**src/rtl/matmul_pkg.sv**
```systemverilog
// Shared constants and FSM encoding for the matrix-multiply operand fetch stage.
package matmul_pkg;

    // Default geometry: 4x4 matrices of 16-bit unsigned words, 1-cycle BRAMs.
    localparam int DEF_N      = 4;
    localparam int DEF_DW     = 16;
    localparam int DEF_AW     = 4;
    localparam int DEF_RD_LAT = 1;

    // Products streamed per full pass (one per i,j,k triple).
    localparam int TOTAL = DEF_N * DEF_N * DEF_N;

    // FSM encoding kept as plain constants so older tools can consume it.
    typedef logic [1:0] state_t;
    localparam state_t IDLE  = 2'd0;
    localparam state_t FETCH = 2'd1;
    localparam state_t DRAIN = 2'd2;
    localparam state_t DONE  = 2'd3;

endpackage

```
**src/rtl/matmul_index_counter.sv**
```systemverilog
// Nested i/j/k loop counter: k is innermost, all three wrap together.
module matmul_index_counter
    import matmul_pkg::*;
#(
    parameter int N  = DEF_N,
    parameter int CW = 2
) (
    input  logic          clk,
    input  logic          reset,
    input  logic          en,
    input  logic          clr,
    output logic [CW-1:0] i,
    output logic [CW-1:0] j,
    output logic [CW-1:0] k,
    output logic          k_last,
    output logic          all_last
);

    localparam logic [CW-1:0] MAX_IDX = CW'(N - 1);

    logic [CW-1:0] i_q, i_d;
    logic [CW-1:0] j_q, j_d;
    logic [CW-1:0] k_q, k_d;
    logic          j_last;
    logic          i_last;

    assign k_last   = (k_q == MAX_IDX);
    assign j_last   = (j_q == MAX_IDX);
    assign i_last   = (i_q == MAX_IDX);
    assign all_last = k_last & j_last & i_last;

    assign i = i_q;
    assign j = j_q;
    assign k = k_q;

    // Next-index logic: k steps every enabled cycle, j and i carry on wrap.
    always_comb begin
        i_d = i_q;
        j_d = j_q;
        k_d = k_q;
        if (clr) begin
            i_d = '0;
            j_d = '0;
            k_d = '0;
        end else if (en) begin
            if (k_last) begin
                k_d = '0;
                if (j_last) begin
                    j_d = '0;
                    i_d = i_last ? '0 : i_q + 1'b1;
                end else begin
                    j_d = j_q + 1'b1;
                end
            end else begin
                k_d = k_q + 1'b1;
            end
        end
    end

    // Index registers, cleared by the asynchronous active-low reset.
    always_ff @(posedge clk or negedge reset) begin
        if (!reset) begin
            i_q <= '0;
            j_q <= '0;
            k_q <= '0;
        end else begin
            i_q <= i_d;
            j_q <= j_d;
            k_q <= k_d;
        end
    end

endmodule

```
**src/rtl/matmul_operand_fetch.sv**
```systemverilog
// Walks A and B in i,j,k order, issues BRAM reads and streams registered
// A[i][k]*B[k][j] products tagged with first/last-of-dot-product flags.
module matmul_operand_fetch
    import matmul_pkg::*;
#(
    parameter int N      = DEF_N,
    parameter int DW     = DEF_DW,
    parameter int AW     = DEF_AW,
    parameter int RD_LAT = DEF_RD_LAT
) (
    input  logic            clk,
    input  logic            reset,
    input  logic            start,
    output logic [AW-1:0]   addra,
    output logic [AW-1:0]   addrb,
    output logic            ena,
    input  logic [DW-1:0]   douta,
    input  logic [DW-1:0]   doutb,
    output logic [2*DW-1:0] mul_output,
    output logic            mul_valid,
    output logic            mul_first,
    output logic            mul_last,
    output logic            busy,
    output logic            done
);

    localparam int            CW        = (N > 1) ? $clog2(N) : 1;
    localparam logic [AW-1:0] LAST_ADDR = AW'(N * N - 1);

    state_t          state_q, state_d;
    logic [CW-1:0]   idx_i, idx_j, idx_k;
    logic            k_last, all_last;
    logic            issue;
    logic            pipe_empty;
    logic [RD_LAT:0] vld_q, vld_d;
    logic [RD_LAT:0] first_q, first_d;
    logic [RD_LAT:0] last_q, last_d;
    logic [2*DW-1:0] mul_output_q, mul_output_d;
    logic [2*DW-1:0] product;
    logic [AW-1:0]   addr_a_calc, addr_b_calc;

    assign issue = (state_q == FETCH);

    matmul_index_counter #(
        .N  (N),
        .CW (CW)
    ) u_index_counter (
        .clk      (clk),
        .reset    (reset),
        .en       (issue),
        .clr      (state_q == IDLE),
        .i        (idx_i),
        .j        (idx_j),
        .k        (idx_k),
        .k_last   (k_last),
        .all_last (all_last)
    );

    // Only the final stage may still hold an issue when the drain completes.
    assign pipe_empty = (vld_q[RD_LAT-1:0] == '0);

    // Control FSM: start is looked at only while idle and never queued.
    always_comb begin
        state_d = state_q;
        case (state_q)
            IDLE:    if (start)      state_d = FETCH;
            FETCH:   if (all_last)   state_d = DRAIN;
            DRAIN:   if (pipe_empty) state_d = DONE;
            DONE:                    state_d = IDLE;
            default:                 state_d = IDLE;
        endcase
    end

    // Row-major addresses; during drain they park on the final element.
    always_comb begin
        addr_a_calc = AW'(idx_i) * AW'(N) + AW'(idx_k);
        addr_b_calc = AW'(idx_k) * AW'(N) + AW'(idx_j);
        if (state_q == DRAIN) begin
            addra = LAST_ADDR;
            addrb = LAST_ADDR;
        end else begin
            addra = addr_a_calc;
            addrb = addr_b_calc;
        end
    end

    // Tag pipeline follows each issue through the BRAM and product register.
    always_comb begin
        vld_d   = {vld_q[RD_LAT-1:0],   issue};
        first_d = {first_q[RD_LAT-1:0], issue && (idx_k == '0)};
        last_d  = {last_q[RD_LAT-1:0],  issue && k_last};
    end

    // Full-width multiply, captured only when BRAM data belongs to an issue.
    always_comb begin
        product      = (2*DW)'(douta) * (2*DW)'(doutb);
        mul_output_d = vld_q[RD_LAT-1] ? product : mul_output_q;
    end

    // State, tag pipeline and product registers; reset flushes everything.
    always_ff @(posedge clk or negedge reset) begin
        if (!reset) begin
            state_q      <= IDLE;
            vld_q        <= '0;
            first_q      <= '0;
            last_q       <= '0;
            mul_output_q <= '0;
        end else begin
            state_q      <= state_d;
            vld_q        <= vld_d;
            first_q      <= first_d;
            last_q       <= last_d;
            mul_output_q <= mul_output_d;
        end
    end

    assign ena        = issue;
    assign mul_output = mul_output_q;
    assign mul_valid  = vld_q[RD_LAT];
    assign mul_first  = first_q[RD_LAT];
    assign mul_last   = last_q[RD_LAT];
    assign busy       = (state_q == FETCH) || (state_q == DRAIN);
    assign done       = (state_q == DONE);

endmodule
```
**config.mk**
```make
export PLATFORM = ihp-sg13g2
export DESIGN_NAME = matmul_operand_fetch
export DESIGN_NICKNAME = d
export VERILOG_FILES = /design/src/rtl/matmul_pkg.sv /design/src/rtl/matmul_index_counter.sv /design/src/rtl/matmul_operand_fetch.sv
export SDC_FILE = /design/constraint.sdc
export NUM_CORES = 1
export LEC_CHECK = 0
export BUFFER_PORTS_ARGS = -buffer_cell sg13g2_buf_2
export CORE_UTILIZATION = 30
export CTS_CLUSTER_DIAMETER = 30
export CTS_CLUSTER_SIZE = 7
export DETAILED_ROUTE_END_ITERATION = 12
export GPL_TIMING_DRIVEN = 0
export REMOVE_ABC_BUFFERS = 1
export SYNTH_ARGS = -nofsm -noshare
export SYNTH_HDL_FRONTEND = slang
export SYNTH_HIERARCHICAL = 1
export SYNTH_SLANG_ARGS = --single-unit
```
**constraint.sdc**
```tcl
create_clock -name clk -period 5.5 [get_ports clk]
set_input_delay 0.55 -clock clk [delete_from_list [all_inputs] [get_ports clk]]
set_output_delay 0.55 -clock clk [all_outputs]
set_load 0.005 [all_outputs]
```
==> After elaboration in Yosys (flattened, before gate mapping) <==
Cells that the tools add are included.
{ "totals": {"regBits": 46, "out_inout_bits": 46, "elab_cells": 54} }
{ "classes": {"n_addsub": 5, "n_mul": 1, "eq_ne": 9, "mux": 18, "bitwise_logic": 2, "n_reduce_logical": 11} }
{ "op_table": {"columns": ["op", "n"], "rows": [
  ["16-bit by 16-bit multiplier with 32-bit output", 1],
  ["2-bit 2-to-1 mux", 15],
  ["2-bit == test, second input constant", 5],
  ["4-bit by 2-bit adder with 4-bit output", 2],
  ["4-bit 2-to-1 mux", 2],
  ["2-bit one-hot mux with 4 select lines", 1],
  ["2-bit by 1-bit adder with 2-bit output, second input constant", 3],
  ["2-bit != test, second input constant", 3],
  ["3-bit AND reduction", 2],
  ["2-bit nonzero test", 3],
  ["2-bit logical NOT", 2],
  ["1-bit AND", 2],
  ["2-bit by 1-bit == test with 1-bit output, second input constant", 1],
  ["1-bit logical AND", 2],
  ["2-bit AND reduction", 1],
  ["1-bit logical OR", 1]
]} }

==> Logic depth before layout (Yosys ltp) <==
Gate-level depths: netlist of run 1.
{ "depth": {"ltp_word": 6, "depth_mapped": 33, "mapped_depth_nobuf": 25} }

==> Hierarchy <==
Netlist of run 1, hierarchy kept.
{ "by_module_without_submodules": {"columns": ["module", "n_inst", "cells_per_inst", "area_each_um2", "seq_area_each_um2"], "rows": [
  ["matmul_operand_fetch", 1, 2284, 24829.9, 1959.6],
  ["matmul_index_counter", 1, 28, 509.8, 293.9]
]} }

==> Least setup slack after synthesis of run 1 <==
No wires, ideal clock.
{ "synth_path": {"kind": "input to register", "from": "input port doutb[1]", "to": "register mul_output_q[30] (netlist: mul_output[30])", "arrival_ns": 4.041, "path_slack_ns": 1.337, "stages": 30, "path_cell_list": "buf_8 nand2_1 xor2_1 xor2_1 xnor2_1 buf_4 xor2_1 a221oi_1 or4_1 a21oi_2 o21ai_1 buf_4 o21ai_1 and3_1 buf_2 o21ai_1 a221oi_1 buf_2 nand2_1 a221oi_1 o21ai_1 a21o_2 a221oi_1 or4_1 nor2b_1 o21ai_1 a21oi_1 o21ai_1 xnor2_1 mux2_1"} }
{ "synth_between": {"elab_chain_len": 1} }
{ "synth_rtl": {"columns": ["element", "line", "source"], "rows": [
  ["start, declared", "matmul_operand_fetch.sv:18", "input logic [DW-1:0] doutb,"],
  ["16-bit by 16-bit multiplier with 32-bit output", "matmul_operand_fetch.sv:96", "product = (2*DW)'(douta) * (2*DW)'(doutb);"],
  ["end signal, assigned", "matmul_operand_fetch.sv:113", "mul_output_q <= mul_output_d;"],
  ["end, declared", "matmul_operand_fetch.sv:38", "logic [2*DW-1:0] mul_output_q, mul_output_d;"]
]} }
Every way passes these cells.
A chain may end at the register's enable or synchronous reset.

==> Worst setup path after layout of run 1 <==
{ "layout_path": {"from": "input port doutb[2]", "to": "register mul_output_q[30] (netlist: mul_output[30])"} }
Same word-level chain as after synthesis.

==> results.py, run 1 <==
metrics = {
    "status": {
        "status": "complete, no violations",
    },
    "logic_synthesis": {
        "synth_cell_types": 39,
        "netlist_instances": 2312,
        "synth_seq_cells": 46,
        "ys_seq_area_share_pct": 8.89,
        "syn-cell-area_sq_mm": 0.0253,
        "avgSynthCellArea_sq_um": 11.0,
        "yosysWarnings": 4,
    },
    "placed_design": {
        "dp_cells": 2336,
        "place_hpwl_microns": 50700,
        "numPortBuffers": 80,
        "gp_congestion": 0.464,
        "placed_area_sq_mm": 0.0251,
    },
    "floorplan": {
        "die_w_microns": 326,
        "start_util_pct": 30.4,
        "rows": 76,
        "ios": 81,
        "dieArea_sq_mm": 0.106,
        "core_sq_mm": 0.0833,
        "die-height_microns": 326,
        "nWellTaps": 0,
    },
    "sta": {
        "setup_viol": 0,
        "slew_headroom_pct": 84.6,
        "fin_crit_ps": 5240,
        "rsz0062_at_grt": "true",
        "period_share_pct": 95.2,
        "hold_viol_final": 0,
        "skew_ps": 3.59,
        "fmaxAchievable_mhz": 191,
        "tightest_slew_ps": 386,
        "drv_slew": 0,
        "hold_slack_ps": 192,
        "drv_fanout": 0,
    },
    "cts": {
        "holdBufCountCts": 0,
        "clk_pin_slew_ps": 20,
        "htreeDepth": 3,
        "clkLatencyLatePin_ps": 170,
        "numClockSinks": 46,
        "cts_tree": "built",
        "numCtsBuffers": 9,
        "clock-root-buffer": "buf_16",
        "cts_buffer_depth": 2,
    },
    "detailed_routing": {
        "routedWlPerCell_microns": 25.2,
        "vias": 15100,
        "drt_iter0_drc": 773,
        "wl_microns": 59700,
        "vias_per_cell": 6.38,
        "dr.pass1.iters": 4,
        "drc": 0,
        "ant_nets": 0,
    },
    "worst_setup_path": {
        "cpMaxStageDelayCell": "a221oi_1",
        "rrSetupSlack_ps": 4330,
        "worstSetupPathType": "input port to flip-flop",
        "cp.arrival_ps": 5280,
        "cp-end-kind": "flip-flop",
        "rr_worst_depth": 6,
        "endpoint": "mul_output[30]",
        "crit_top_cell": "o21ai_1",
        "timing.rr.start": "vld_q[0]",
        "critPathLaunch": "doutb[2]",
        "path_max_fanout": 8,
        "r2r-end": "mul_output[31]",
        "start_kind": "input port",
        "max_stage_delay_ps": 330,
        "crit_required_ps": 5550,
    },
    "cells_and_area": {
        "n_fill_cell": 5793,
        "multi_input_area_sq_mm": 0.0206,
        "antennaDiodeCount": 0,
        "layout.nets": 2408,
        "final_common_cell": "nand2_1",
        "layout_common_cells": "nand2_1, xnor2_1, o21ai_1",
        "drive_gt1_share_pct": 4.97,
        "regArea_sq_mm": 0.00225,
        "post-route-util_pct": 30.9,
        "fin_area_sq_mm": 0.0257,
        "stdcell_count": 2373,
        "syn_to_final_growth_pct": 1.45,
    },
    "power_and_ir_drop": {
        "leakagePower_nw": 3680,
        "p_total_mw": 6.06,
        "power.density_mw_per_mm2": 236,
        "vdd_drop_max_mv": 7.40,
    },
    "global_route": {
        "grt_max_degree": 9,
        "grt_pass1_wl_microns": 91900,
        "grt_pass1_vias": 14300,
        "antenna_found_initial": 0,
        "gr-total-overflow": 0,
        "grt_usage_pct": 7.17,
    },
    "flow_run": {
        "cap_violations": 0,
    },
    "hold_path": {
        "hold_start": "last_q[0]",
        "worst_hold_path_type": "flip-flop to flip-flop",
    },
}
==> state kept, by name, summed over array words and instances, names as in the netlist <==
register	cells
state_q	2
first_q	2
u_index_counter/i	2
u_index_counter/j	2
last_q	2
u_index_counter/k	2
vld_q	2
mul_output	32
==> per-layer routing <==
metal | wire, microns | GRT usage (%)
Metal5 | 45 | 0
Metal4 | 3340 | 0.124
Metal3 | 26000 | 11.5
Metal2 | 30300 | 17.7
==> stage by stage <==
| stage | setup TNS, ps | setup slack [ps] |
|---|---|---|
| 2_1_floorplan | 0 | 1350 |
| 3_3_place_gp | 0 | 57.3 |
| 3_5_place_dp | -1130 | -269 |
| 4_1_cts | 0 | 58.4 |
| 5_1_grt | -33.5 | -20.0 |
| 6_report | 0 | 264 |
==> cells by family (layout without fill, tap and decap cells) <==
logic type | Yosys count | count (layout) | synth area share [%]
AND/OR/NAND/NOR | 1004 | 1004 | 33.2
AO/OA/AOI/OAI | 513 | 513 | 20.5
XOR/XNOR | 452 | 452 | 25.9
buffers and inverters | 272 | 333 | 9.67
flip-flops | 46 | 46 | 8.89
multiplexers | 25 | 25 | 1.79
==> worst min-delay path by stage <==
stage | endpoint | slack [ps] | depth (start not counted)
2_1_floorplan | first_q[1] | 180 | 0
3_3_place_gp | last_q[1] | 190 | 0
3_5_place_dp | last_q[1] | 190 | 0
4_1_cts | first_q[1] | 200 | 0
5_1_grt | first_q[1] | 200 | 0
6_report | last_q[1] | 190 | 0
==> critical path: cells and delay by family <==
kind	cells	cell delay, ps
compound gates	15	2200
buf+inv	7	980
simple gates	6	960
xor+xnor	3	460
mux	1	120
==> synth_stat cells <==
master / n / share of area [%]
a221oi_1: 45 / 2.6
nor4_2: 1 / 0.086
and3_1: 17 / 0.85
xor2_1: 121 / 6.9
dfrbpq_1: 46 / 8.9
and2_1: 92 / 3.3
nor3_1: 36 / 1.3
and4_1: 3 / 0.17
nand2_1: 395 / 11
buf_1: 129 / 3.7
nand4_1: 39 / 1.7
a22oi_1: 52 / 2.2
buf_2: 45 / 1.6
nand2b_1: 58 / 2.1
xnor2_1: 331 / 19
nor4_1: 10 / 0.43
a21o_1: 54 / 2.7
buf_16: 3 / 0.54
a21o_2: 1 / 0.057
buf_8: 15 / 1.4
inv_1: 60 / 1.3
or3_1: 12 / 0.60
nor3_2: 2 / 0.13
o21ai_1: 230 / 8.2
or3_2: 1 / 0.057
or4_1: 7 / 0.40
or2_1: 67 / 2.4
nand3b_1: 9 / 0.45
and2_2: 1 / 0.043
and3_2: 1 / 0.050
mux2_1: 25 / 1.8
nand3_1: 47 / 1.7
nor2_1: 171 / 4.9
nor2_2: 1 / 0.043
buf_4: 20 / 1.1
nand2_2: 8 / 0.34
a21oi_2: 2 / 0.11
nor2b_1: 26 / 0.93
a21oi_1: 129 / 4.6
==> repair_timing <==
action                                 CTS  global route
gates resized for setup                  0             3
setup endpoints to repair                2             8
endpoints found under the hold margin    0             0
pin swaps                                1            12
gates cloned                             0             0
setup buffers                            3            24
==> report_power, final <==
group / total, mW / switching (mW) / internal, mW
Combinational: 4.94 / 2.77 / 2.17
Clock: 0.353 / 0.111 / 0.239
Sequential: 0.769 / 0.0321 / 0.737
Total: 6.06 / 2.92 / 3.14
==> cell type report <==
class	count	area share, %
Multi-Input combinational cell	1994	80.3
Timing Repair Buffer	262	8.06
Sequential cell	46	8.77
Clock inverter	2	0.0423
Inverter	60	1.27
Clock buffer	9	1.59
Power figures use the tool's default switching activity.
==> run 2, diff against run 1 <==
SYNTH_HIERARCHICAL = default   (was 1)
==> run 2 against run 1 <==
  * First-iteration DRC count is 8.0% higher
  * Largest power group unchanged
  * Cell count is 4.8% lower
  * Fmax grew 0.87%
  * Die area decreased by 4.0%
  * Clock power up 3%
  * Final area fell by 3.3%
  * Routed wire length fell by 9.5%
  * Largest cell class unchanged
  * Via count down 7.2%
==> results.py, run 2 <==
metrics = {
    "cells_and_area": {
        "largest_reg_flops": 32,
        "drive_gt1_share_pct": 5.44,
        "stdcell_count": 2259,
        "layout.nets": 2294,
        "final_common_cell": "nand2_1",
        "fin_area_sq_mm": 0.0249,
        "layout_common_cells": "nand2_1, xnor2_1, o21ai_1",
        "syn_to_final_growth_pct": 2.68,
        "antennaDiodeCount": 0,
        "n_fill_cell": 5593,
    },
    "flow_run": {
        "cap_violations": 0,
    },
    "cts": {
        "clk_pin_slew_ps": 20,
        "numClockSinks": 46,
        "clock-root-buffer": "buf_16",
        "htreeDepth": 3,
        "cts_tree": "built",
        "clkLatencyLatePin_ps": 180,
        "holdBufCountCts": 0,
        "numCtsBuffers": 9,
        "cts_buffer_depth": 2,
    },
    "global_route": {
        "antenna_found_initial": 0,
        "grt_pass1_wl_microns": 83700,
        "grt_max_degree": 9,
        "grt_pass1_vias": 13400,
        "grt_usage_pct": 6.80,
        "gr-total-overflow": 0,
    },
    "logic_synthesis": {
        "synth_compound_area_share_pct": 19.6,
        "synth_cell_types": 34,
        "synth_seq_cells": 46,
        "ys_seq_area_share_pct": 9.31,
        "netlist_top_cells_count": "nand2_1, xnor2_1, o21ai_1, xor2_1, nor2_1",
        "synth_area_leader_cell": "xnor2_1",
        "synth.most_common_cell": "nand2_1",
        "synth_comb_area_leader": "simple AND/OR/NAND/NOR gates",
        "yosysWarnings": 1,
        "synthMuxAreaShare_pct": 2.85,
        "synth_ff_type": "dfrbpq_1",
        "netlist_instances": 2170,
        "synthXorXnorAreaFrac_pct": 27.0,
        "yosys.area_share.simple_pct": 32.1,
        "avgSynthCellArea_sq_um": 11.2,
        "syn-cell-area_sq_mm": 0.0242,
        "synth.top_cells.by_area": "xnor2_1, nand2_1, dfrbpq_1",
        "synth_top_area_share_pct": 18.9,
    },
    "power_and_ir_drop": {
        "leakagePower_nw": 3470,
        "switching_share_pct": 45.1,
        "p_int_mw": 3.06,
        "vdd_drop_max_mv": 9.34,
        "combPwrFrac_pct": 79.7,
        "p_switching_mw": 2.52,
        "seq_power_share_pct": 13.8,
        "power.density_mw_per_mm2": 225,
        "clock_power_share_pct": 6.5,
    },
    "worst_setup_path": {
        "max_stage_delay_ps": 260,
        "crit_required_ps": 5560,
        "rrSetupSlack_ps": 4020,
        "cp.arrival_ps": 5250,
        "start_kind": "input port",
        "cp-end-kind": "flip-flop",
        "path_max_fanout": 8,
        "worstSetupPathType": "input port to flip-flop",
        "cpMaxStageDelayCell": "xor2_1",
    },
    "sta": {
        "period_share_pct": 94.4,
        "drv_fanout": 0,
        "setup_viol": 0,
        "tightest_slew_ps": 388,
        "fin_crit_ps": 5190,
        "hold_slack_ps": 189,
        "slew_headroom_pct": 84.5,
        "hold_viol_final": 0,
        "skew_ps": 6.70,
        "drv_slew": 0,
        "fmaxAchievable_mhz": 193,
        "fin_ws_ps": 309,
    },
    "detailed_routing": {
        "drt_iter0_drc": 835,
        "routedWlPerCell_microns": 23.9,
        "vias_per_cell": 6.22,
        "dr.pass1.iters": 7,
        "ant_nets": 0,
        "drc": 0,
        "vias": 14100,
        "wl_microns": 54000,
    },
    "floorplan": {
        "ios": 81,
        "die_w_microns": 319,
        "dieArea_sq_mm": 0.102,
        "die-height_microns": 319,
        "nWellTaps": 0,
        "start_util_pct": 30.5,
        "core_sq_mm": 0.0794,
        "rows": 74,
    },
    "placed_design": {
        "numPortBuffers": 80,
        "gp_congestion": 0.459,
        "placed_area_sq_mm": 0.0241,
        "dp_cells": 2210,
        "place_hpwl_microns": 44800,
        "dp_slack_ps": -480,
    },
    "hold_path": {
        "worst_hold_path_type": "flip-flop to flip-flop",
    },
    "status": {
        "status": "complete, no violations",
    },
}
==> run 2: cell types whose count changed after synthesis, sizes merged, moves of 8 or more <==
cell	previous run	this run
nor2b	26	38
nor2	172	127
a22oi	52	44
buf	212	189
a21oi	131	117
and4	3	12
and2	93	73
xor2	121	135
mux2	25	38
xnor2	331	315
nand2	403	389
a221oi	45	29
==> run 2: what timing repair did <==
| action | CTS | global route |
|---|---|---|
| setup endpoints to repair | 5 | 10 |
| resized for setup | 0 | 12 |
| pin swaps | 2 | 20 |
| setup buffers | 4 | 34 |
==> run 2: worst max-delay path: cells and delay by family <==
family | cells | cell delay (ps)
XOR/XNOR | 7 | 1110
buffers and inverters | 10 | 1270
AND/OR/NAND/NOR | 2 | 320
multiplexers | 2 | 290
AO/OA/AOI/OAI | 12 | 1700
==> run 2: area by class of cell <==
cell class / count / area [sq um] / share of cell area, %
multi-input combinational: 1881 / 19700 / 79.4
sequential: 46 / 2250 / 9.07
timing repair buffer: 267 / 2140 / 8.61
clock buffer: 9 / 408 / 1.64
inverter: 54 / 294 / 1.18
clock inverter: 2 / 10.9 / 0.0438
==> run 2: stage by stage <==
stage / total power, mW / TNS [ps] / util (%)
2_1_floorplan: 4.25 / 0 / -
3_3_place_gp: 4.97 / 0 / 29.0
3_5_place_dp: 5.07 / -2400 / 30.4
4_1_cts: 5.51 / 0 / 30.9
5_1_grt: 6.14 / -20.3 / 31.3
6_report: 5.58 / 0 / 31.3
==> run 2: cells by family (layout without fill, tap and decap cells) <==
group / count (synthesis) / count (layout)
xor+xnor: 450 / 450
compound gates: 472 / 472
buf+inv: 243 / 332
flops: 46 / 46
mux: 38 / 38
simple gates: 921 / 921
==> run 2: worst paths after layout <==
check,from,end,depth (start not counted)
min in group asynchronous,reset,u_index_counter.k[1],2
hold / removal,last_q[0],last_q[1],0
setup / recovery,douta[3],mul_output[30],33
hold reg to reg,last_q[0],last_q[1],0
setup reg to reg,vld_q[0],mul_output[2],5
max in group asynchronous,reset,mul_output[3],4
==> run 2: layer usage <==
layer	routed length, microns	global-route usage (%)	vias to the layer above
Metal2	28200	17.0	6356
Metal5	24	0	-
Metal3	23600	10.8	328
Metal1	-	-	7363
Metal4	2260	0.00836	5
==> run 2: power by group through the flow <==
stage / Combinational [mW] / Clock, mW / Sequential, mW
floorplan: 3.48 / 0 / 0.773
global placement: 4.20 / 0 / 0.776
detailed placement: 4.29 / 0 / 0.775
CTS: 4.37 / 0.368 / 0.774
global route: 4.98 / 0.382 / 0.784
finish: 4.45 / 0.362 / 0.772
==> run 3, diff against run 2 <==
BUFFER_PORTS_ARGS = default   (was -buffer_cell sg13g2_buf_2)
DONT_BUFFER_PORTS = 1   (was default)
PLACE_DENSITY = 0.44   (was default)
==> run 3 against run 2 <==
  * First-iteration DRC count decreased by 19%
  * Die area unchanged
  * Non-clock buffer count decreased by 249
  * Critical endpoint unchanged
  * Register-to-register slack got worse by 180 ps
  * Core utilization decreased by 2.5 points
  * Highest routed layer unchanged
  * Sequential power increased by 2%
  * Largest cell class unchanged
  * Final area decreased by 8.1%
  * Global-route usage increased by 0.15 points
  * Via count decreased by 7.0%
  * Combinational power decreased by 4.9%
==> results.py, run 3 (synthesized netlist as in run 2, its figures left out) <==
metrics = {
    "detailed_routing": {
        "routedWlPerCell_microns": 27.2,
        "wl_metal4_microns": 1490,
        "vias": 13100,
        "ant_nets": 0,
        "drc": 0,
        "vias_per_cell": 6.50,
        "wl_metal3_microns": 25000,
        "drt_iter0_drc": 680,
        "dr.pass1.iters": 5,
        "wl_microns": 54700,
        "metal2Wirelength_microns": 28200,
    },
    "sta": {
        "fin_crit_ps": 4790,
        "skew_ps": 3.92,
        "fmaxAchievable_mhz": 209,
        "rsz0062_at_grt": "false",
        "drv_fanout": 0,
        "tightest_slew_ps": 462,
        "period_share_pct": 87.0,
        "slew_headroom_pct": 81.6,
        "hold_viol_final": 0,
        "setup_viol": 0,
        "fin_setup_tns_ps": 0,
        "drv_slew": 0,
    },
    "worst_setup_path": {
        "max_stage_delay_ps": 310,
        "start_kind": "input port",
        "cpMaxStageDelayCell": "xnor2_1",
        "cp-end-kind": "flip-flop",
        "crit_chain": "and2_1, nand3_1, xor2_1, xnor2_1, xnor2_1, xor2_1, xnor2_1, and4_1, nor4_2, xnor2_1, mux2_1, o21ai_1, a21oi_2, o21ai_1, a22oi_1, buf_8, a221oi_1, o21ai_1, a21o_1, a21o_1, a221oi_1, o21ai_1, xor2_1, mux2_1",
        "cp.arrival_ps": 4850,
        "path_max_fanout": 32,
        "rr_worst_depth": 7,
        "crit_required_ps": 5560,
        "worstSetupPathType": "input port to flip-flop",
    },
    "cts": {
        "clock-root-buffer": "buf_16",
        "cts_resized": 0,
        "cts_tree": "built",
        "cts_buffer_depth": 2,
        "clkLatencyLatePin_ps": 180,
        "clk_pin_slew_ps": 20,
        "cts_setup_buffers": 0,
        "htreeDepth": 3,
        "numClockSinks": 46,
        "numCtsBuffers": 9,
        "holdBufCountCts": 0,
    },
    "global_route": {
        "grt_max_degree": 47,
        "grt_pass1_wl_microns": 83700,
        "grt_pass1_vias": 12400,
        "antenna_found_initial": 1,
        "gr-total-overflow": 0,
        "grt_usage_pct": 6.94,
    },
    "cells_and_area": {
        "antennaDiodeCount": 0,
        "largest_reg_flops": 32,
        "layout_common_cells": "nand2_1, xnor2_1, o21ai_1",
        "syn_to_final_growth_pct": -5.59,
        "post-route-util_pct": 28.8,
        "layout.nets": 2045,
        "final_common_cell": "nand2_1",
        "drive_gt1_share_pct": 1.19,
    },
    "power_and_ir_drop": {
        "seq_power_share_pct": 14.6,
        "leakagePower_nw": 3590,
        "combPwrFrac_pct": 78.5,
        "vdd_drop_max_mv": 11.4,
        "clock_power_share_pct": 6.9,
        "power.density_mw_per_mm2": 236,
        "switching_share_pct": 45.8,
        "p_int_mw": 2.92,
        "p_switching_mw": 2.47,
    },
    "hold_path": {
        "min_path_cells": 0,
        "worst_hold_path_type": "flip-flop to flip-flop",
    },
    "floorplan": {
        "start_util_pct": 30.5,
        "core_sq_mm": 0.0794,
        "ios": 81,
        "nWellTaps": 0,
        "rows": 74,
        "die-height_microns": 319,
        "die_w_microns": 319,
        "dieArea_sq_mm": 0.102,
    },
    "flow_run": {
        "cap_violations": 0,
    },
    "placed_design": {
        "numPortBuffers": 0,
        "place_hpwl_microns": 41400,
        "gp_congestion": 0.452,
    },
    "status": {
        "status": "complete, no violations",
    },
}
-- run 3: layer usage --
layer	vias up	global-route usage (%)	share of wire, %
Metal5	-	0	0.095
Metal4	4	0.0167	2.7
Metal3	248	11.7	46
Metal2	5961	16.5	51
Metal1	6859	-	-
-- run 3: layout make-up --
type	instances	area, sq um
timing repair buffer	18	147
inverter	54	294
sequential	46	2250
fill	5603	56500
clock inverter	2	10.9
clock buffer	9	408
multi-input combinational	1881	19700
-- run 3: power groups by stage --
stage | sequential (mW) | combinational (mW) | clock, mW
after floorplan | 0.773 | 3.48 | 0
after global placement | 0.799 | 4.12 | 0
after detailed placement | 0.800 | 4.19 | 0
after CTS | 0.797 | 4.20 | 0.383
after global routing | 0.802 | 4.76 | 0.398
final | 0.789 | 4.23 | 0.371
-- run 3: final timing paths --
kind                            startpoint              to  slack [ps]
worst min-delay path            first_q[0]      first_q[1]         200
worst min register to register  first_q[0]      first_q[1]         200
min in group asynchronous            reset  mul_output[14]         470
worst max-delay path              douta[0]  mul_output[30]         710
worst max register to register    vld_q[0]      state_q[0]        3840
max in group asynchronous            reset  mul_output[29]        4930
-- run 3: critical path, delay by kind of cell --
family / cells / cell delay (ps)
mux: 2 / 350
simple gates: 4 / 710
xor+xnor: 7 / 1380
buf+inv: 1 / 120
compound gates: 10 / 1730
-- run 3: metrics by stage --
step / power [mW] / hold slack, ps / cells / worst slack [ps] / instance area, sq um
floorplan: 4.25 / 184 / 1981 / 1440 / 22300
global placement: 4.92 / 187 / 1981 / 121 / 22300
detailed placement: 4.99 / 191 / 1996 / 117 / 22400
CTS: 5.38 / 201 / 2007 / 318 / 22800
global route: 5.96 / 203 / 2010 / 221 / 22900
finish: 5.39 / 196 / 2010 / 714 / 22900
